--- src/rtl/fixed_pkg.sv ---
// Shared fixed-point constants, widths and FSM encoding for the power/root engines.
package fixed_pkg;
  localparam int DATA_W    = 20;
  localparam int FRAC_BITS = 10;
  localparam int EXP_W     = 3;

  localparam logic [DATA_W-1:0] FXP_ONE = 20'h00400;
  localparam logic [DATA_W-1:0] FXP_SAT = 20'hFFFFF;

  typedef enum logic [1:0] {
    IDLE = 2'd0,
    MUL  = 2'd1,
    OUT  = 2'd2
  } state_t;
endpackage

--- src/rtl/fxp_mul_sat.sv ---
// Combinational unsigned fixed-point multiply with realignment and saturation.
module fxp_mul_sat
  import fixed_pkg::*;
#(
  parameter int DATA_W    = fixed_pkg::DATA_W,
  parameter int FRAC_BITS = fixed_pkg::FRAC_BITS
) (
  input  logic [DATA_W-1:0] a,
  input  logic [DATA_W-1:0] b,
  output logic [DATA_W-1:0] y,
  output logic              ovf
);
  logic [2*DATA_W-1:0] w_prod;
  logic                w_unused_lsb;

  assign w_prod = {{DATA_W{1'b0}}, a} * {{DATA_W{1'b0}}, b};

  // Any bit above the realigned result window means the value does not fit.
  assign ovf          = |w_prod[2*DATA_W-1:DATA_W+FRAC_BITS];
  assign y            = ovf ? {DATA_W{1'b1}} : w_prod[DATA_W+FRAC_BITS-1:FRAC_BITS];
  assign w_unused_lsb = ^w_prod[FRAC_BITS-1:0];
endmodule

--- src/rtl/fixed_power.sv ---
// Raises an unsigned Q10.10 base to a small integer exponent, one saturating multiply per cycle.
module fixed_power
  import fixed_pkg::*;
#(
  parameter int DATA_W    = fixed_pkg::DATA_W,
  parameter int FRAC_BITS = fixed_pkg::FRAC_BITS,
  parameter int EXP_W     = fixed_pkg::EXP_W
) (
  input  logic              clk,
  input  logic              rst,
  input  logic              in_valid,
  input  logic [DATA_W-1:0] in_data_1,
  input  logic [EXP_W-1:0]  in_data_2,
  output logic              busy,
  output logic              out_valid,
  output logic [DATA_W-1:0] out_data,
  output logic              out_ovf
);
  localparam logic [DATA_W-1:0] ONE = DATA_W'(FXP_ONE);

  state_t            r_state;
  state_t            w_next;
  logic [DATA_W-1:0] r_x;
  logic [EXP_W-1:0]  r_n;
  logic [DATA_W-1:0] r_acc;
  logic [EXP_W-1:0]  r_cnt;
  logic              r_sat;
  logic              r_busy;
  logic              r_out_valid;
  logic [DATA_W-1:0] r_out_data;
  logic              r_out_ovf;
  logic              w_accept;
  logic              w_last;
  logic [DATA_W-1:0] w_prod;
  logic              w_ovf;

  fxp_mul_sat #(
    .DATA_W    (DATA_W),
    .FRAC_BITS (FRAC_BITS)
  ) u_mul (
    .a   (r_acc),
    .b   (r_x),
    .y   (w_prod),
    .ovf (w_ovf)
  );

  // The out_valid cycle is already IDLE but still closes the previous op, so starts wait one more cycle.
  assign w_accept = (r_state == IDLE) && in_valid && !r_out_valid;
  assign w_last   = (r_cnt == r_n - EXP_W'(1));

  always_comb begin
    w_next = r_state;
    case (r_state)
      IDLE: if (w_accept) w_next = (in_data_2 != '0) ? MUL : OUT;
      MUL:  if (w_last) w_next = OUT;
      OUT:  w_next = IDLE;
      default: w_next = IDLE;
    endcase
  end

  always_ff @(posedge clk or posedge rst) begin
    if (rst) begin
      r_state     <= IDLE;
      r_busy      <= 1'b0;
      r_x         <= '0;
      r_n         <= '0;
      r_acc       <= ONE;
      r_cnt       <= '0;
      r_sat       <= 1'b0;
      r_out_valid <= 1'b0;
      r_out_data  <= '0;
      r_out_ovf   <= 1'b0;
    end else begin
      r_state     <= w_next;
      r_busy      <= (w_next != IDLE);
      r_out_valid <= 1'b0;
      r_out_data  <= '0;
      r_out_ovf   <= 1'b0;
      case (r_state)
        IDLE: begin
          if (w_accept) begin
            r_x   <= in_data_1;
            r_n   <= in_data_2;
            r_acc <= ONE;
            r_sat <= 1'b0;
            r_cnt <= '0;
          end
        end
        MUL: begin
          // Once saturated the accumulator is pinned, even if a later product would fit.
          r_acc <= r_sat ? {DATA_W{1'b1}} : w_prod;
          r_sat <= r_sat | w_ovf;
          r_cnt <= r_cnt + EXP_W'(1);
        end
        OUT: begin
          r_out_valid <= 1'b1;
          r_out_data  <= r_acc;
          r_out_ovf   <= r_sat;
        end
        default: ;
      endcase
    end
  end

  assign busy      = r_busy;
  assign out_valid = r_out_valid;
  assign out_data  = r_out_data;
  assign out_ovf   = r_out_ovf;
endmodule

--- config.mk ---
export PLATFORM = asap7
export DESIGN_NAME = fixed_power
export DESIGN_NICKNAME = d
export VERILOG_FILES = /design/src/rtl/fixed_pkg.sv /design/src/rtl/fxp_mul_sat.sv /design/src/rtl/fixed_power.sv
export SDC_FILE = /design/constraint.sdc
export NUM_CORES = 1
export LEC_CHECK = 0
export BUFFER_PORTS_ARGS = -buffer_cell BUFx2_ASAP7_75t_R
export CORE_MARGIN = 1
export CORE_UTILIZATION = 50
export CORNER = WC
export CTS_CLUSTER_SIZE = 24
export DETAILED_ROUTE_END_ITERATION = 7
export PLACE_DENSITY = 0.66
export SYNTH_ARGS = -nofsm -noshare
export SYNTH_HDL_FRONTEND = slang
export SYNTH_SLANG_ARGS = --single-unit
--- constraint.sdc ---
# times in ps, capacitances in fF
create_clock -name clk -period 2100 [get_ports clk]
set_clock_uncertainty 20 [all_clocks]
set_input_delay 315 -clock clk [delete_from_list [all_inputs] [get_ports clk]]
set_output_delay 315 -clock clk [all_outputs]
set_load 2 [all_outputs]
--- asap7_excerpts/config.mk ---
# Some lines of asap7/config.mk
# The design's config.mk overrides what is set with ?=.
export DONT_USE_CELLS          = *x1p*_ASAP7* *xp*_ASAP7*
export DONT_USE_CELLS          += SDF* ICG*
export IO_PLACER_H             ?= M4
export IO_PLACER_V             ?= M5
export PLACE_DENSITY ?= 0.60
export MIN_ROUTING_LAYER       ?= M2
export MIN_CLK_ROUTING_LAYER   ?= M4
export MAX_ROUTING_LAYER       ?= M7
--- asap7_excerpts/tech.lef ---
# Some lines of asap7/lef/asap7_tech_1x_201209.lef
LAYER M1
  TYPE ROUTING ;
  DIRECTION VERTICAL ;
  PITCH 0.036 ;
  WIDTH 0.018 ;
END M1
LAYER M2
  TYPE ROUTING ;
  DIRECTION HORIZONTAL ;
  WIDTH 0.018 ;
  PITCH 0.045 0.036 ;
END M2
LAYER M3
  TYPE ROUTING ;
  DIRECTION VERTICAL ;
  PITCH 0.036 ;
  WIDTH 0.018 ;
END M3
LAYER M4
  TYPE ROUTING ;
  DIRECTION HORIZONTAL ;
  PITCH 0.048 ;
  WIDTH 0.024 ;
END M4
LAYER M5
  TYPE ROUTING ;
  DIRECTION VERTICAL ;
  PITCH 0.048 ;
  WIDTH 0.024 ;
END M5
LAYER M6
  TYPE ROUTING ;
  DIRECTION HORIZONTAL ;
  PITCH 0.064 ;
  WIDTH 0.032 ;
END M6
LAYER M7
  TYPE ROUTING ;
  DIRECTION VERTICAL ;
  PITCH 0.064 ;
  WIDTH 0.032 ;
  TYPE ROUTING ;
  DIRECTION VERTICAL ;
END M7
# Some lines of asap7/lef/asap7sc7p5t_28_R_1x_220121a.lef
SITE asap7sc7p5t
  CLASS CORE ;
  SIZE 0.054 BY 0.270 ;
END asap7sc7p5t
--- asap7_excerpts/setRC.tcl ---
# Some lines of asap7/setRC.tcl
# Resistance in kohm and capacitance in fF, per um of wire. Final timing uses extracted values instead.
set_layer_rc -layer M2 -resistance 4.62311E-02 -capacitance 1.84542E-01
set_layer_rc -layer M3 -resistance 3.63251E-02 -capacitance 1.53955E-01
set_layer_rc -layer M4 -resistance 2.03083E-02 -capacitance 1.89434E-01
set_layer_rc -layer M5 -resistance 1.93005E-02 -capacitance 1.71593E-01
set_layer_rc -layer M6 -resistance 1.18619E-02 -capacitance 1.76146E-01
set_layer_rc -layer M7 -resistance 1.25311E-02 -capacitance 1.47030E-01
set_wire_rc -signal -resistance 3.23151E-02 -capacitance 1.73323E-01
set_wire_rc -clock -resistance 5.13971E-02 -capacitance 1.44549E-01
--- asap7_excerpts/cells.lib ---
/* Excerpt of the cell library that the flow read, with its values unchanged. It holds, for a
   selection of cell families, the type with the most total area after synthesis (run 1). Some cells
   of the worst setup path after layout (run 1) are included. Delay tables are given for some arcs
   of that path, cut to the rows and columns near its slews and loads. Of an arc's conditions, only
   those that set its delay on the path are kept. All files have the units and conditions of the
   first. Other cells, attributes and tables are omitted. */
/* asap7/lib/NLDM/asap7sc7p5t_AO_RVT_SS_nldm_211120.lib.gz */
library (asap7sc7p5t_AO_RVT_SS_nldm_211120) {
  delay_model : table_lookup;
  capacitive_load_unit (1,ff);
  leakage_power_unit : "1pW";
  time_unit : "1ps";
  voltage_unit : "1V";
  input_threshold_pct_fall : 50;
  input_threshold_pct_rise : 50;
  nom_temperature : 100;
  nom_voltage : 0.63;
  output_threshold_pct_fall : 50;
  output_threshold_pct_rise : 50;
  slew_lower_threshold_pct_fall : 10;
  slew_lower_threshold_pct_rise : 10;
  slew_upper_threshold_pct_fall : 90;
  slew_upper_threshold_pct_rise : 90;
  operating_conditions (PVT_0P63V_100C) {
    process : 1;
    temperature : 100;
    voltage : 0.63;
  }
  lu_table_template (delay_template_7x7_x1) {
    variable_1 : input_net_transition;
    variable_2 : total_output_net_capacitance;
  }
  cell (AO221x1_ASAP7_75t_R) {
    area : 0.1458;
    pin (Y) {
      direction : output;
      function : "(A1 * A2) + (B1 * B2) + (C)";
      timing () {
        related_pin : "B2";
        timing_sense : positive_unate;
        timing_type : combinational;
        when : "(A1 * !A2 * B1 * !C)";
        cell_fall (delay_template_7x7_x1) {
          index_1 ("10, 20");
          index_2 ("0.72, 1.44");
          values ( \
            "43.2921, 48.7795", \
            "45.54, 51.0851" \
          );
        }
      }
    }
    pin (A1) {
      direction : input;
      capacitance : 0.437155;
    }
    pin (A2) {
      direction : input;
      capacitance : 0.404668;
    }
    pin (B1) {
      direction : input;
      capacitance : 0.483656;
    }
    pin (B2) {
      direction : input;
      capacitance : 0.451061;
    }
    pin (C) {
      direction : input;
      capacitance : 0.447895;
    }
  }
}
/* asap7/lib/NLDM/asap7sc7p5t_INVBUF_RVT_SS_nldm_220122.lib.gz */
library (asap7sc7p5t_INVBUF_RVT_SS_nldm_211120) {
  lu_table_template (delay_template_7x7_x1) {
    variable_1 : input_net_transition;
    variable_2 : total_output_net_capacitance;
  }
  cell (BUFx2_ASAP7_75t_R) {
    area : 0.0729;
    pin (Y) {
      direction : output;
      function : "A";
      timing () {
        related_pin : "A";
        timing_sense : positive_unate;
        timing_type : combinational;
        cell_rise (delay_template_7x7_x1) {
          index_1 ("160, 320");
          index_2 ("5.76, 11.52, 23.04, 46.08");
          values ( \
            "76.5867, 95.437, 132.318, 205.994", \
            "96.8407, 115.442, 152.355, 226.391" \
          );
        }
      }
    }
    pin (A) {
      direction : input;
      capacitance : 0.5065;
    }
  }
  cell (INVx1_ASAP7_75t_R) {
    area : 0.04374;
    leakage_power () {
      value : 707.158;
    }
    pin (Y) {
      direction : output;
      function : "!A";
    }
    pin (A) {
      direction : input;
      capacitance : 0.578766;
    }
  }
}
/* asap7/lib/NLDM/asap7sc7p5t_OA_RVT_SS_nldm_211120.lib.gz */
library (asap7sc7p5t_OA_RVT_SS_nldm_211120) {
  lu_table_template (delay_template_7x7_x1) {
    variable_1 : input_net_transition;
    variable_2 : total_output_net_capacitance;
  }
  cell (OA22x2_ASAP7_75t_R) {
    area : 0.1458;
    pin (Y) {
      direction : output;
      function : "(A1 * B1) + (A1 * B2) + (A2 * B1) + (A2 * B2)";
      timing () {
        related_pin : "B1";
        timing_sense : positive_unate;
        timing_type : combinational;
        when : "(A1 * !A2 * !B2)";
        cell_fall (delay_template_7x7_x1) {
          index_1 ("160, 320");
          index_2 ("1.44, 2.88, 5.76");
          values ( \
            "69.2956, 75.4676, 85.1047", \
            "86.5229, 93.304, 103.663" \
          );
        }
      }
    }
    pin (A1) {
      direction : input;
      capacitance : 0.505509;
    }
    pin (A2) {
      direction : input;
      capacitance : 0.543659;
    }
    pin (B1) {
      direction : input;
      capacitance : 0.46075;
    }
    pin (B2) {
      direction : input;
      capacitance : 0.51334;
    }
  }
}
/* asap7/lib/NLDM/asap7sc7p5t_SEQ_RVT_SS_nldm_220123.lib */
library (asap7sc7p5t_SEQ_RVT_SS_nldm_220123) {
  lu_table_template (delay_template_7x7) {
    variable_1 : input_net_transition;
    variable_2 : total_output_net_capacitance;
  }
  cell (DFFASRHQNx1_ASAP7_75t_R) {
    area : 0.37908;
    leakage_power () {
      value : 4004.39;
    }
    pin (QN) {
      direction : output;
      function : "IQN";
      timing () {
        related_pin : "CLK";
        timing_sense : non_unate;
        timing_type : rising_edge;
        cell_rise (delay_template_7x7) {
          index_1 ("20, 40, 80");
          index_2 ("11.52, 23.04");
          values ( \
            "163.711, 237.961", \
            "170.7, 245.036", \
            "181.592, 255.913" \
          );
        }
      }
    }
    pin (CLK) {
      direction : input;
      capacitance : 0.433982;
    }
    pin (D) {
      direction : input;
      capacitance : 0.527811;
    }
    pin (RESETN) {
      direction : input;
      capacitance : 0.704025;
    }
    pin (SETN) {
      direction : input;
      capacitance : 1.02641;
    }
    ff (IQN,IQNN) {
      clear : "!SETN";
      clocked_on : "CLK";
      next_state : "!D";
      preset : "!RESETN";
    }
  }
}
/* asap7/lib/NLDM/asap7sc7p5t_SIMPLE_RVT_SS_nldm_211120.lib.gz */
library (asap7sc7p5t_SIMPLE_RVT_SS_nldm_211120) {
  lu_table_template (delay_template_7x7_x1) {
    variable_1 : input_net_transition;
    variable_2 : total_output_net_capacitance;
  }
  cell (FAx1_ASAP7_75t_R) {
    area : 0.20412;
    leakage_power () {
      value : 2874.07;
    }
    pin (CON) {
      direction : output;
      function : "(!A * !B) + (!A * !CI) + (!B * !CI)";
      timing () {
        related_pin : "B";
        timing_sense : negative_unate;
        timing_type : combinational;
        when : "(!A * CI)";
        cell_rise (delay_template_7x7_x1) {
          index_1 ("80, 160");
          index_2 ("1.44, 2.88");
          values ( \
            "63.4268, 82.0602", \
            "81.8956, 105.732" \
          );
        }
      }
    }
    pin (SN) {
      direction : output;
      function : "(A * B * !CI) + (A * !B * CI) + (!A * B * CI) + (!A * !B * !CI)";
    }
    pin (A) {
      direction : input;
      capacitance : 1.68142;
    }
    pin (B) {
      direction : input;
      capacitance : 1.83977;
    }
    pin (CI) {
      direction : input;
      capacitance : 1.3961;
    }
  }
  cell (NOR2x1_ASAP7_75t_R) {
    area : 0.08748;
    leakage_power () {
      value : 1352.53;
    }
    pin (Y) {
      direction : output;
      function : "(!A * !B)";
    }
    pin (A) {
      direction : input;
      capacitance : 0.940205;
    }
    pin (B) {
      direction : input;
      capacitance : 0.955654;
    }
  }
  cell (OR5x1_ASAP7_75t_R) {
    area : 0.11664;
    pin (Y) {
      direction : output;
      function : "(A) + (B) + (C) + (D) + (E)";
      timing () {
        related_pin : "A";
        timing_sense : positive_unate;
        timing_type : combinational;
        cell_fall (delay_template_7x7_x1) {
          index_1 ("20, 40");
          index_2 ("11.52, 23.04, 46.08");
          values ( \
            "128.106, 185.149, 296.907", \
            "132.225, 189.348, 301.075" \
          );
        }
      }
    }
    pin (A) {
      direction : input;
      capacitance : 0.483058;
    }
    pin (B) {
      direction : input;
      capacitance : 0.434739;
    }
    pin (C) {
      direction : input;
      capacitance : 0.433194;
    }
    pin (D) {
      direction : input;
      capacitance : 0.434474;
    }
    pin (E) {
      direction : input;
      capacitance : 0.47167;
    }
  }
  cell (XNOR2x2_ASAP7_75t_R) {
    area : 0.16038;
    leakage_power () {
      value : 3279.96;
    }
    pin (Y) {
      direction : output;
      function : "(A * B) + (!A * !B)";
      timing () {
        related_pin : "B";
        timing_sense : negative_unate;
        timing_type : combinational;
        when : "!A";
        cell_fall (delay_template_7x7_x1) {
          index_1 ("20, 40");
          index_2 ("2.88, 5.76");
          values ( \
            "61.5495, 70.5937", \
            "66.9726, 76.0082" \
          );
        }
      }
    }
    pin (A) {
      direction : input;
      capacitance : 0.902191;
    }
    pin (B) {
      direction : input;
      capacitance : 0.858791;
    }
  }
}
# Word-level counts from Yosys, hierarchy flattened
# Index checks and enable logic that the tools add are counted.
totals:
  ff_bits: 72
  output_inout_bits: 23
op_classes:
  n_reduce_logical: 10
  muxes: 15
  n_eq_ne: 4
  mul: 1
  add_sub_neg: 2
  n_bitwise: 1
op_table:
  columns: ["operator", "n"]
  rows:
  - ["2-to-1 mux 20 bit", 4]
  - ["multiplier 20 x 20 -> 40 bit", 1]
  - ["case mux 20 bit (2 select lines)", 1]
  - ["OR reduction 10 bit", 1]
  - ["2-to-1 mux 2 bit", 3]
  - ["case mux 3 bit (2 select lines)", 1]
  - ["case mux 2 bit (2 select lines)", 1]
  - ["AND reduction 2 bit", 2]
  - ["nonzero test 2 bit", 2]
  - ["adder 3 x 1 -> 3 bit, second input constant", 1]
  - ["equality test 3 bit", 1]
  - ["2-to-1 mux 1 bit", 3]
  - ["2-to-1 mux 3 bit", 1]
  - ["nonzero test 3 bit", 1]
  - ["subtractor 3 x 1 -> 3 bit, second input constant", 1]
  - ["equality test 2 x 1 -> 1 bit, second input constant", 1]
  - ["equality test 2 bit, second input constant", 1]
  - ["logical AND 1 bit", 2]
  - ["logical NOT 2 bit", 1]
  - ["!= test 2 bit, second input constant", 1]
  - ["case mux 1 bit (2 select lines)", 1]
  - ["logical NOT 1 bit", 1]
  - ["OR 1 bit", 1]

# Depth between registers and ports, before layout
# Gate-level depths: netlist (run 1).
logic_depth:
  depth_word: 6
  ltp_mapped: 31
  depth_no_buf: 26

# By module
# From an unflattened synthesis (run 1), not the netlist that was laid out.
unflattened:
  cells_unflattened: 2284
  area_unflattened_um2: 249.391
by_module_without_submodules:
  columns: ["module", "n_inst", "area_per_inst_um2", "cells_each"]
  rows:
  - ["fxp_mul_sat", 1, 203.099, 1964]
  - ["fixed_power", 1, 46.292, 320]

# Least setup slack after synthesis (run 1)
# Ideal clock, no wire load.
synth_timing:
  path_kind: "register -> register"
  from: "register r_acc[0]"
  to: "register r_acc[10]"
  stages_incl_launch_ff: 32
  t_arrival_ps: 1639.6
  path_slack_ps: 428.1
  n_path_buf: 5
  synth_period_minus_slack_ps: 1671.9
  path_cell_list: "DFFASRHQNx1 > BUFx2 > BUFx2 > BUFx2 > BUFx2 > NOR2x1 > FAx1 > INVx1 > FAx1 > INVx1 > FAx1 > INVx1 > FAx1 > INVx1 > FAx1 > INVx1 > FAx1 > INVx1 > FAx1 > NOR2x1 > MAJx2 > AO31x2 > AO21x1 > AO221x1 > AO21x1 > AO32x1 > OR4x1 > AO221x1 > OR5x1 > OR5x1 > BUFx3 > OA22x2"
synth_between:
  elab_chain_len: 5
synth_rtl:
  columns: ["item", "line", "source"]
  rows:
  - ["from (decl)", "fixed_power.sv:25", "logic [DATA_W-1:0] r_acc;"]
  - ["from (signal assigned)", "fixed_power.sv:91", "r_acc <= r_sat ? {DATA_W{1'b1}} : w_prod;"]
  - ["multiplier 20 x 20 -> 40 bit *", "fxp_mul_sat.sv:16", "assign w_prod = {{DATA_W{1'b0}}, a} * {{DATA_W{1'b0}}, b};"]
  - ["OR reduction 10 bit", "fxp_mul_sat.sv:19", "assign ovf = |w_prod[2*DATA_W-1:DATA_W+FRAC_BITS];"]
  - ["2-to-1 mux 20 bit *", "fxp_mul_sat.sv:20", "assign y = ovf ? {DATA_W{1'b1}} : w_prod[DATA_W+FRAC_BITS-1:FRAC_BITS];"]
  - ["2-to-1 mux 20 bit *", "fixed_power.sv:91", null]
  - ["case mux 20 bit (2 select lines) *", "fixed_power.sv:79", "case (r_state)"]
# Mark *: on every way between the ends. The rest lies on a longest branch, timed or not.
# A chain may end at the register's enable or synchronous reset.

# Worst setup path in the final report (run 1)
layout_timing:
  from: "register r_acc[16]"
  to: "register r_acc[10]"
# Same word-level chain as after synthesis.

# Use of the excerpt's cells after synthesis (run 1)
synth_cells_by_type:
  columns: ["lib_cell", "n", "area_um2"]
  rows:
  - ["FAx1", 311, 63.481]
  - ["NOR2x1", 419, 36.654]
  - ["DFFASRHQNx1", 72, 27.294]
  - ["INVx1", 587, 25.675]
  - ["XNOR2x2", 92, 14.755]
  - ["BUFx2", 109, 7.946]
  - ["OR5x1", 4, 0.467]
  - ["AO221x1", 3, 0.437]
  - ["OA22x2", 3, 0.437]
  - ["types not in the excerpt (30)", 591, 64.210]
  - ["all cells", 2191, 241.357]

# Slew, load and delay along the final worst setup path (run 1)
# Loads are pin plus wire capacitance. Wire resistance can move a delay away from a plain table lookup.
layout_launch:
  path_kind: "register -> register"
  launch_clk_at_ps: 80.2
layout_path_arcs:
  columns: ["lib_cell", "pins", "edge_in_out", "input_wire_delay_ps", "input_transition_ps", "fanout", "output_load_fF", "cell_delay_ps", "out_arrival_ps"]
  rows:
  - ["DFFASRHQNx1", "CLK -> QN", "rise -> rise", 0.0, 23.9, 10, 14.28, 181.6, 261.8]
  - ["BUFx2", "A -> Y", "rise -> rise", 1.9, 226.7, 13, 13.67, 109.5, 373.2]
  - ["OR2x2", "A -> Y", "rise -> rise", 3.8, 109.9, 1, 1.90, 58.2, 435.3]
  - ["FAx1", "B -> SN", "rise -> fall", 0.1, 26.5, 1, 2.10, 105.1, 540.5]
  - ["FAx1", "B -> CON", "fall -> rise", 0.2, 104.6, 2, 1.90, 75.6, 616.3]
  - ["FAx1", "CON -> SN", "rise -> fall", 0.0, 99.1, 1, 0.63, 33.3, 649.6]
  - ["INVx1", "A -> Y", "fall -> rise", 0.0, 46.9, 1, 1.90, 31.8, 681.5]
  - ["FAx1", "B -> SN", "rise -> fall", 0.1, 39.4, 1, 0.63, 63.7, 745.3]
  - ["INVx1", "A -> Y", "fall -> rise", 0.0, 41.9, 1, 1.73, 29.3, 774.6]
  - ["FAx1", "A -> CON", "rise -> fall", 0.1, 35.5, 1, 0.85, 30.7, 805.4]
  - ["FAx1", "CON -> SN", "fall -> rise", 0.0, 39.8, 1, 0.62, 26.8, 832.2]
  - ["INVx1", "A -> Y", "rise -> fall", 0.0, 54.0, 1, 1.78, 28.8, 861.1]
  - ["[... 4 more ...]", null, null, null, null, null, null, null, null]
  - ["XOR2x2", "B -> Y", "fall -> rise", 0.8, 167.6, 3, 3.18, 91.7, 1227.5]
  - ["XNOR2x2", "B -> Y", "rise -> fall", 0.3, 36.1, 4, 3.45, 67.6, 1295.5]
  - ["AO31x2", "A1 -> Y", "fall -> fall", 0.2, 30.3, 2, 2.06, 35.0, 1330.7]
  - ["AO21x1", "A1 -> Y", "fall -> fall", 0.2, 17.7, 1, 0.51, 32.0, 1362.9]
  - ["AO221x1", "B2 -> Y", "fall -> fall", 0.0, 13.3, 1, 0.53, 42.6, 1405.5]
  - ["AO21x1", "A1 -> Y", "fall -> fall", 0.0, 16.9, 2, 2.37, 42.7, 1448.2]
  - ["AO32x1", "B1 -> Y", "fall -> fall", 0.2, 32.4, 1, 0.58, 49.1, 1497.5]
  - ["OR4x1", "A -> Y", "fall -> fall", 0.0, 17.1, 1, 0.73, 52.0, 1549.5]
  - ["AO221x1", "C -> Y", "fall -> fall", 0.1, 22.1, 1, 0.63, 47.7, 1597.3]
  - ["OR5x1", "B -> Y", "fall -> fall", 0.1, 18.0, 1, 0.65, 65.1, 1662.4]
  - ["OR5x1", "A -> Y", "fall -> fall", 0.1, 24.8, 21, 16.20, 149.5, 1812.0]
  - ["OA22x2", "B1 -> Y", "fall -> fall", 3.6, 189.8, 1, 0.81, 69.7, 1885.3]
layout_path_end:
  t_arrival_ps: 1885.4
  t_required_ps: 2156.5
  path_slack_ps: 271.1

==> results_dict.tcl, run 1 <==
set metrics [dict create \
    start_kind "flop" \
    viasPerCell 6.911 \
    period_share 0.8709 \
    die_w_um 23.97 \
    crit_arrival_ps 1885 \
    ios 49 \
    final_net_count 2594 \
    vias 16750 \
    min_path_type "flop to flop" \
    async_flop_share 1.000 \
    m4WireLength_um 506 \
    synth_flop_cell "DFFASRHQNx1" \
    criticalPathCategory "flop to flop" \
    synth_seq_area_share 0.1131 \
    timing.rr.start "r_acc[16]$_DFFE_PP0P_" \
    final_layout_size_suffix_gt1_frac 0.2175 \
    fmax_ghz 0.5468 \
    post_cts_resized 0 \
    timing.rr.end "r_acc[10]$_DFFE_PP1P_" \
    status "complete, no violations" \
    slew-limit-headroom 0.1376 \
    start_util 0.5034 \
    holdPathStages 2 \
    crit_path_max_fanout 21 \
    rsz0062_at_grt "no" \
    cts_max_path_buffers 2 \
    numCtsBuffers 9 \
    highest_layer "M5" \
    root_buffer "BUFx8" \
    routedWlPerCell_um 2.176 \
    yosys_warnings 1 \
    r2r_slack_ps 271 \
    crit_path_end_kind "flop" \
    holdPathEnd "r_x[0]$_DFFE_PP0P_" \
    drt-initial-drc-count 305 \
    rows 81 \
    slew_viol_final 0 \
    finalSetupTns_ps 0 \
    grt_pass1_wl_mm 8.520 \
    finalWirelength_mm 5.274 \
    syn-instance-count 2191 \
    grt_use_total 0.1148 \
    core_um2 479.5 \
    die_h_um 23.97 \
    worstMarginPinSlew_ps 276.0 \
    clock_sinks 72 \
    dp_hpwl_mm 4.319 \
    holdBufCountCts 0 \
    period_minus_slack_ps 1829 \
    antenna_cells 0 \
    cts_tree "done" \
    clk_pin_slew_ps 24 \
    drt_first_pass_iters 4 \
    cts_setup_buffers 0 \
    maxCapViolations 0 \
    area.growth.synth_to_final_pct 3.794 \
    synth.avg_cell_area_um2 0.1102 \
    min-delay-start "r_x[0]$_DFFE_PP0P_" \
    clk_latency_ps 84 \
    required_ps 2157 \
    cp-startpoint "r_acc[16]$_DFFE_PP0P_" \
    die-area_um2 574.6 \
    hold_violations 0 \
    htree_levels 3 \
    synth_seq_cells 72 \
    portBuffers 48 \
    ys_types 39 \
    drc 0 \
    setup_violations 0 \
    gr-total-overflow 0 \
    grt_pass1_vias 16290 \
    wl_m3_mm 2.845 \
    syn_area_um2 241.4 \
    routabilityCongestion 0.6153 \
    ant_nets 0 \
    grt_max_degree 42 \
    m2Wirelength_mm 1.855 \
    r2r_cells 24 \
]
-- flip-flops by register name, indices dropped and copies added, names as in the netlist --
signal / count
out_valid: 1
out_ovf: 1
out_data: 20
r_acc: 20
r_x: 20
r_cnt: 3
busy: 1
r_sat: 1
r_n: 3
r_state: 2
-- worst max path at each step --
stage	endpoint	slack, ps	depth (start not counted)
after floorplan	r_acc[10]$_DFFE_PP1P_	428	31
after global placement	r_acc[10]$_DFFE_PP1P_	285	24
after detailed placement	r_acc[10]$_DFFE_PP1P_	278	24
after CTS	r_acc[10]$_DFFE_PP1P_	274	24
after global routing	r_acc[10]$_DFFE_PP1P_	202	24
final	r_acc[10]$_DFFE_PP1P_	271	24
-- worst max-delay path, stage by stage (launching register included) --
cell	delay, ps
DFFASRHQNx1	182
BUFx2	109
OR2x2	58
FAx1	105
FAx1	109
INVx1	32
FAx1	64
INVx1	29
FAx1	58
INVx1	29
FAx1	71
INVx1	29
FAx1	173
XOR2x2	92
XNOR2x2	68
AO31x2	35
AO21x1	32
AO221x1	43
AO21x1	43
AO32x1	49
OR4x1	52
AO221x1	48
OR5x1	65
OR5x1	150
OA22x2	70
-- kinds of logic after synthesis --
kind of cell,share of synthesized area
other,0.0001812
buffers and inverters,0.1404
adder cells (fa/ha/maj),0.2793
AND/OR/NAND/NOR,0.2674
AO/OA/AOI/OAI,0.09581
flip-flops,0.1131
XOR/XNOR,0.1038
-- final cells by class --
| type | count | area, µm² |
|---|---|---|
| sequential | 72 | 27.29 |
| clock inverter | 4 | 0.3208 |
| multi-input combinational | 1419 | 180.1 |
| tap | 162 | 4.724 |
| tie | 72 | 3.149 |
| inverter | 587 | 25.70 |
| clock buffer | 12 | 2.027 |
| timing repair buffer | 96 | 7.159 |
| fill | 2585 | 229.0 |
-- Yosys cell counts, types with 2 or more instances --
cell         number  area, µm²
BUFx3             3     0.2624
AOI211x1          4     0.6998
OR4x1            17      1.735
OA31x2            2     0.4374
OR2x2            81      7.086
AO221x1           3     0.4374
NAND3x1           4     0.6415
AND3x1           34      2.974
AO211x2           3     0.6998
AOI21x1           8     0.9331
XNOR2x1           2     0.3499
AO21x1           60      5.249
AND4x1           17      1.735
INVx1           587      25.68
XNOR2x2          92      14.75
AND2x2           38      3.324
OR5x1             4     0.4666
FAx1            311      63.48
OAI21x1          17      1.983
DFFASRHQNx1      72      27.29
NOR3x1            7      1.123
NOR2x1          419      36.65
BUFx2           109      7.946
AO22x1            3     0.3937
AND5x1            2     0.2333
NAND2x1          62      5.424
AO31x2            4     0.9331
OA21x2           52      5.307
OA211x2          10      1.166
OA22x2            3     0.4374
XOR2x2           62      9.944
AO32x1            8     0.9331
OAI22x1          21      3.062
OR3x1            36      3.149
MAJx2            30      3.937
-- stage by stage --
stage               area (µm²)  hold WS [ps]  utilization  cells  worst slack (ps)
floorplan                244.5         75.97            -   2262             428.1
global route             250.5         88.73       0.5225   2424             201.5
CTS                      250.5         82.71       0.5225   2424             273.6
finish                   250.5         82.73       0.5225   2424             271.1
detailed placement       248.2         81.92       0.5176   2408             277.8
global placement         248.2         82.35       0.5176   2408             285.3
-- cells in the final DEF (no fill, tap or decap), types with 2 or more instances in the layout --
cell type,Yosys,final
NAND2x1,62,62
TIEHIx1,1,72
AOI21x1,8,8
AO21x1,60,60
BUFx2,109,86
AND2x2,38,38
AO32x1,8,8
XOR2x2,62,62
BUFx8,0,10
XNOR2x2,92,92
MAJx2,30,30
BUFx3,3,11
OA21x2,52,52
OA31x2,2,2
INVx3,0,3
AO22x1,3,3
NAND3x1,4,4
OR3x1,36,36
OR5x1,4,4
OA211x2,10,10
INVx1,587,586
NOR3x1,7,7
AOI211x1,4,4
AO31x2,4,4
INVx4,0,2
AO211x2,3,3
OAI21x1,17,17
AND4x1,17,17
NOR2x1,419,419
DFFASRHQNx1,72,72
AO221x1,3,3
XNOR2x1,2,2
AND3x1,34,34
OA22x2,3,3
FAx1,311,311
OR2x2,81,81
OR4x1,17,17
AND5x1,2,2
OAI22x1,21,21
-- layer usage --
metal / GRT usage / vias to the layer above
M3: 0.2530 / 1034
M5: 0.01292 / 0
M4: 0.01941 / 53
M7: 0 / -
M2: 0.2697 / 9880
M1: - / 5785
M6: 0 / 0
Power of run 1 is left out: the tool's default activity adds up to more than one toggle a clock period on the data nets, which glitch-free logic cannot reach.
==> inputs of run 2 (changes only) <==
--- a/config.mk
+++ b/config.mk
@@ -11,7 +11,7 @@
 export CORNER = WC
 export CTS_CLUSTER_SIZE = 24
 export DETAILED_ROUTE_END_ITERATION = 7
-export PLACE_DENSITY = 0.66
+export PLACE_DENSITY = 0.69
 export SYNTH_ARGS = -nofsm -noshare
 export SYNTH_HDL_FRONTEND = slang
 export SYNTH_SLANG_ARGS = --single-unit
==> constraint.sdc (replaced) <==
# times in ps, capacitances in fF
create_clock -name clk -period 1650 [get_ports clk]
set_clock_uncertainty 20 [all_clocks]
set_input_delay 247.5 -clock clk [delete_from_list [all_inputs] [get_ports clk]]
set_output_delay 247.5 -clock clk [all_outputs]
set_load 2 [all_outputs]
==> run 2 against run 1 <==
  * Routed wire length is 1.7% higher
  * Register-to-register slack worse by 220 ps
  * Global-route usage is 0.10 points higher
  * Worst hold slack better by 5.3 ps
==> results_dict.tcl, run 2 (synthesis gave the netlist of run 1 again) <==
set metrics [dict create \
    status "complete, no violations" \
    layout_commonest_cell "INVx1" \
    dp_slack_ps -24.50 \
    die_h_um 23.97 \
    viasPerCell 6.871 \
    hold_violations 0 \
    core_um2 479.5 \
    setup_violations 0 \
    vias 17190 \
    drc 0 \
    setup_ws_ps 53.33 \
    clk_pin_slew_ps 27 \
    grt_max_degree 50 \
    start_kind "flop" \
    holdWs_ps 87.99 \
    crit_path_max_fanout 21 \
    rows 81 \
    area.growth.synth_to_final_pct 7.050 \
    final_net_count 2672 \
    numCtsBuffers 9 \
    fmax_ghz 0.6263 \
    ant_nets 0 \
    drt_first_pass_iters 4 \
    dp_hpwl_mm 4.436 \
    holdBufCountCts 0 \
    m4WireLength_um 678 \
    die_w_um 23.97 \
    wl_m3_mm 2.872 \
    crit_arrival_ps 1653 \
    slew_viol_final 0 \
    grt_pass1_wl_mm 8.571 \
    worstMarginPinSlew_ps 259.7 \
    die-area_um2 574.6 \
    cts_tree "done" \
    period_share 0.9677 \
    gr-total-overflow 0 \
    start_util 0.5034 \
    final_layout_size_suffix_gt1_frac 0.2436 \
    htree_levels 3 \
    fillers 2597 \
    routedWlPerCell_um 2.143 \
    slew-limit-headroom 0.1883 \
    required_ps 1706 \
    ios 49 \
    antenna_cells 0 \
    cts_max_path_buffers 2 \
    root_buffer "BUFx8" \
    criticalPathCategory "flop to flop" \
    maxCapViolations 0 \
    drt-initial-drc-count 363 \
    clk_latency_ps 84 \
    grt_pass1_vias 16550 \
    mostFrequentLayoutCells "586 x INVx1, 419 x NOR2x1, 311 x FAx1" \
    portBuffers 48 \
    crit_path_end_kind "flop" \
    m2Wirelength_mm 1.726 \
    min_path_type "flop to flop" \
    clock_sinks 72 \
    grt_use_total 0.1158 \
    finalWirelength_mm 5.363 \
    finalSetupTns_ps 0 \
    routabilityCongestion 0.6451 \
    period_minus_slack_ps 1597 \
]
==> run 2: through the flow <==
| stage | utilization | instance area [µm²] | instances |
|---|---|---|---|
| floorplan | - | 244.5 | 2262 |
| global placement | 0.5256 | 252.0 | 2439 |
| detailed placement | 0.5256 | 252.0 | 2439 |
| CTS | 0.5311 | 254.6 | 2460 |
| global route | 0.5389 | 258.4 | 2502 |
| finish | 0.5389 | 258.4 | 2502 |
==> run 2: area by class of cell <==
type | count | area (µm²) | area share
tie cells | 72 | 3.149 | 0.01219
repair buffers | 174 | 15.18 | 0.05874
flip-flops and latches | 72 | 27.29 | 0.1056
inverters | 587 | 25.70 | 0.09949
clock inverters | 6 | 0.5395 | 0.002088
multi-input cells | 1419 | 180.1 | 0.6972
well taps | 162 | 4.724 | 0.01828
clock buffers | 10 | 1.648 | 0.006377
==> run 2: worst paths after layout <==
| path | slack [ps] | endpoint | cells past startpoint | start |
|---|---|---|---|---|
| max | 53 | r_acc[10]$_DFFE_PP1P_ | 25 | r_acc[6]$_DFFE_PP0P_ |
| min | 88 | r_x[0]$_DFFE_PP0P_ | 2 | r_x[0]$_DFFE_PP0P_ |
| max reg2reg | 53 | r_acc[10]$_DFFE_PP1P_ | 25 | r_acc[6]$_DFFE_PP0P_ |
| min reg2reg | 88 | r_x[0]$_DFFE_PP0P_ | 2 | r_x[0]$_DFFE_PP0P_ |
| max in group asynchronous | 1197 | r_acc[10]$_DFFE_PP1P_ | 3 | rst |
| min in group asynchronous | 201 | out_data[8]$_DFF_PP0_ | 2 | rst |
==> run 2: repair_timing <==
item	CTS	global route
setup buffers	5	42
gates resized for setup	1	15
hold endpoints to repair	0	0
pin swaps	3	25
setup endpoints to repair	21	21
cloned	0	0
==> run 2: per-layer routing <==
layer,up-vias,track usage,share of wire
M7,-,0,0
M6,0,0,0
M5,0,0.01827,0.016
M4,59,0.02334,0.13
M3,1194,0.2540,0.54
M2,9989,0.2658,0.32
M1,5949,-,-
==> run 2: worst max-delay path, stage by stage (launching register included) <==
cell,delay (ps)
DFFASRHQNx1,118
BUFx3,75
NOR2x1,44
FAx1,69
INVx1,30
FAx1,67
INVx1,30
FAx1,106
XOR2x2,69
FAx1,73
INVx1,30
FAx1,83
INVx1,34
FAx1,115
XOR2x2,84
NAND2x1,26
OR2x2,46
OR3x1,52
OR3x1,47
OA21x2,48
AO21x1,46
AO21x1,37
OR5x1,68
OR5x1,72
BUFx6f,45
OA22x2,46
Power of run 2 is left out for the same reason.
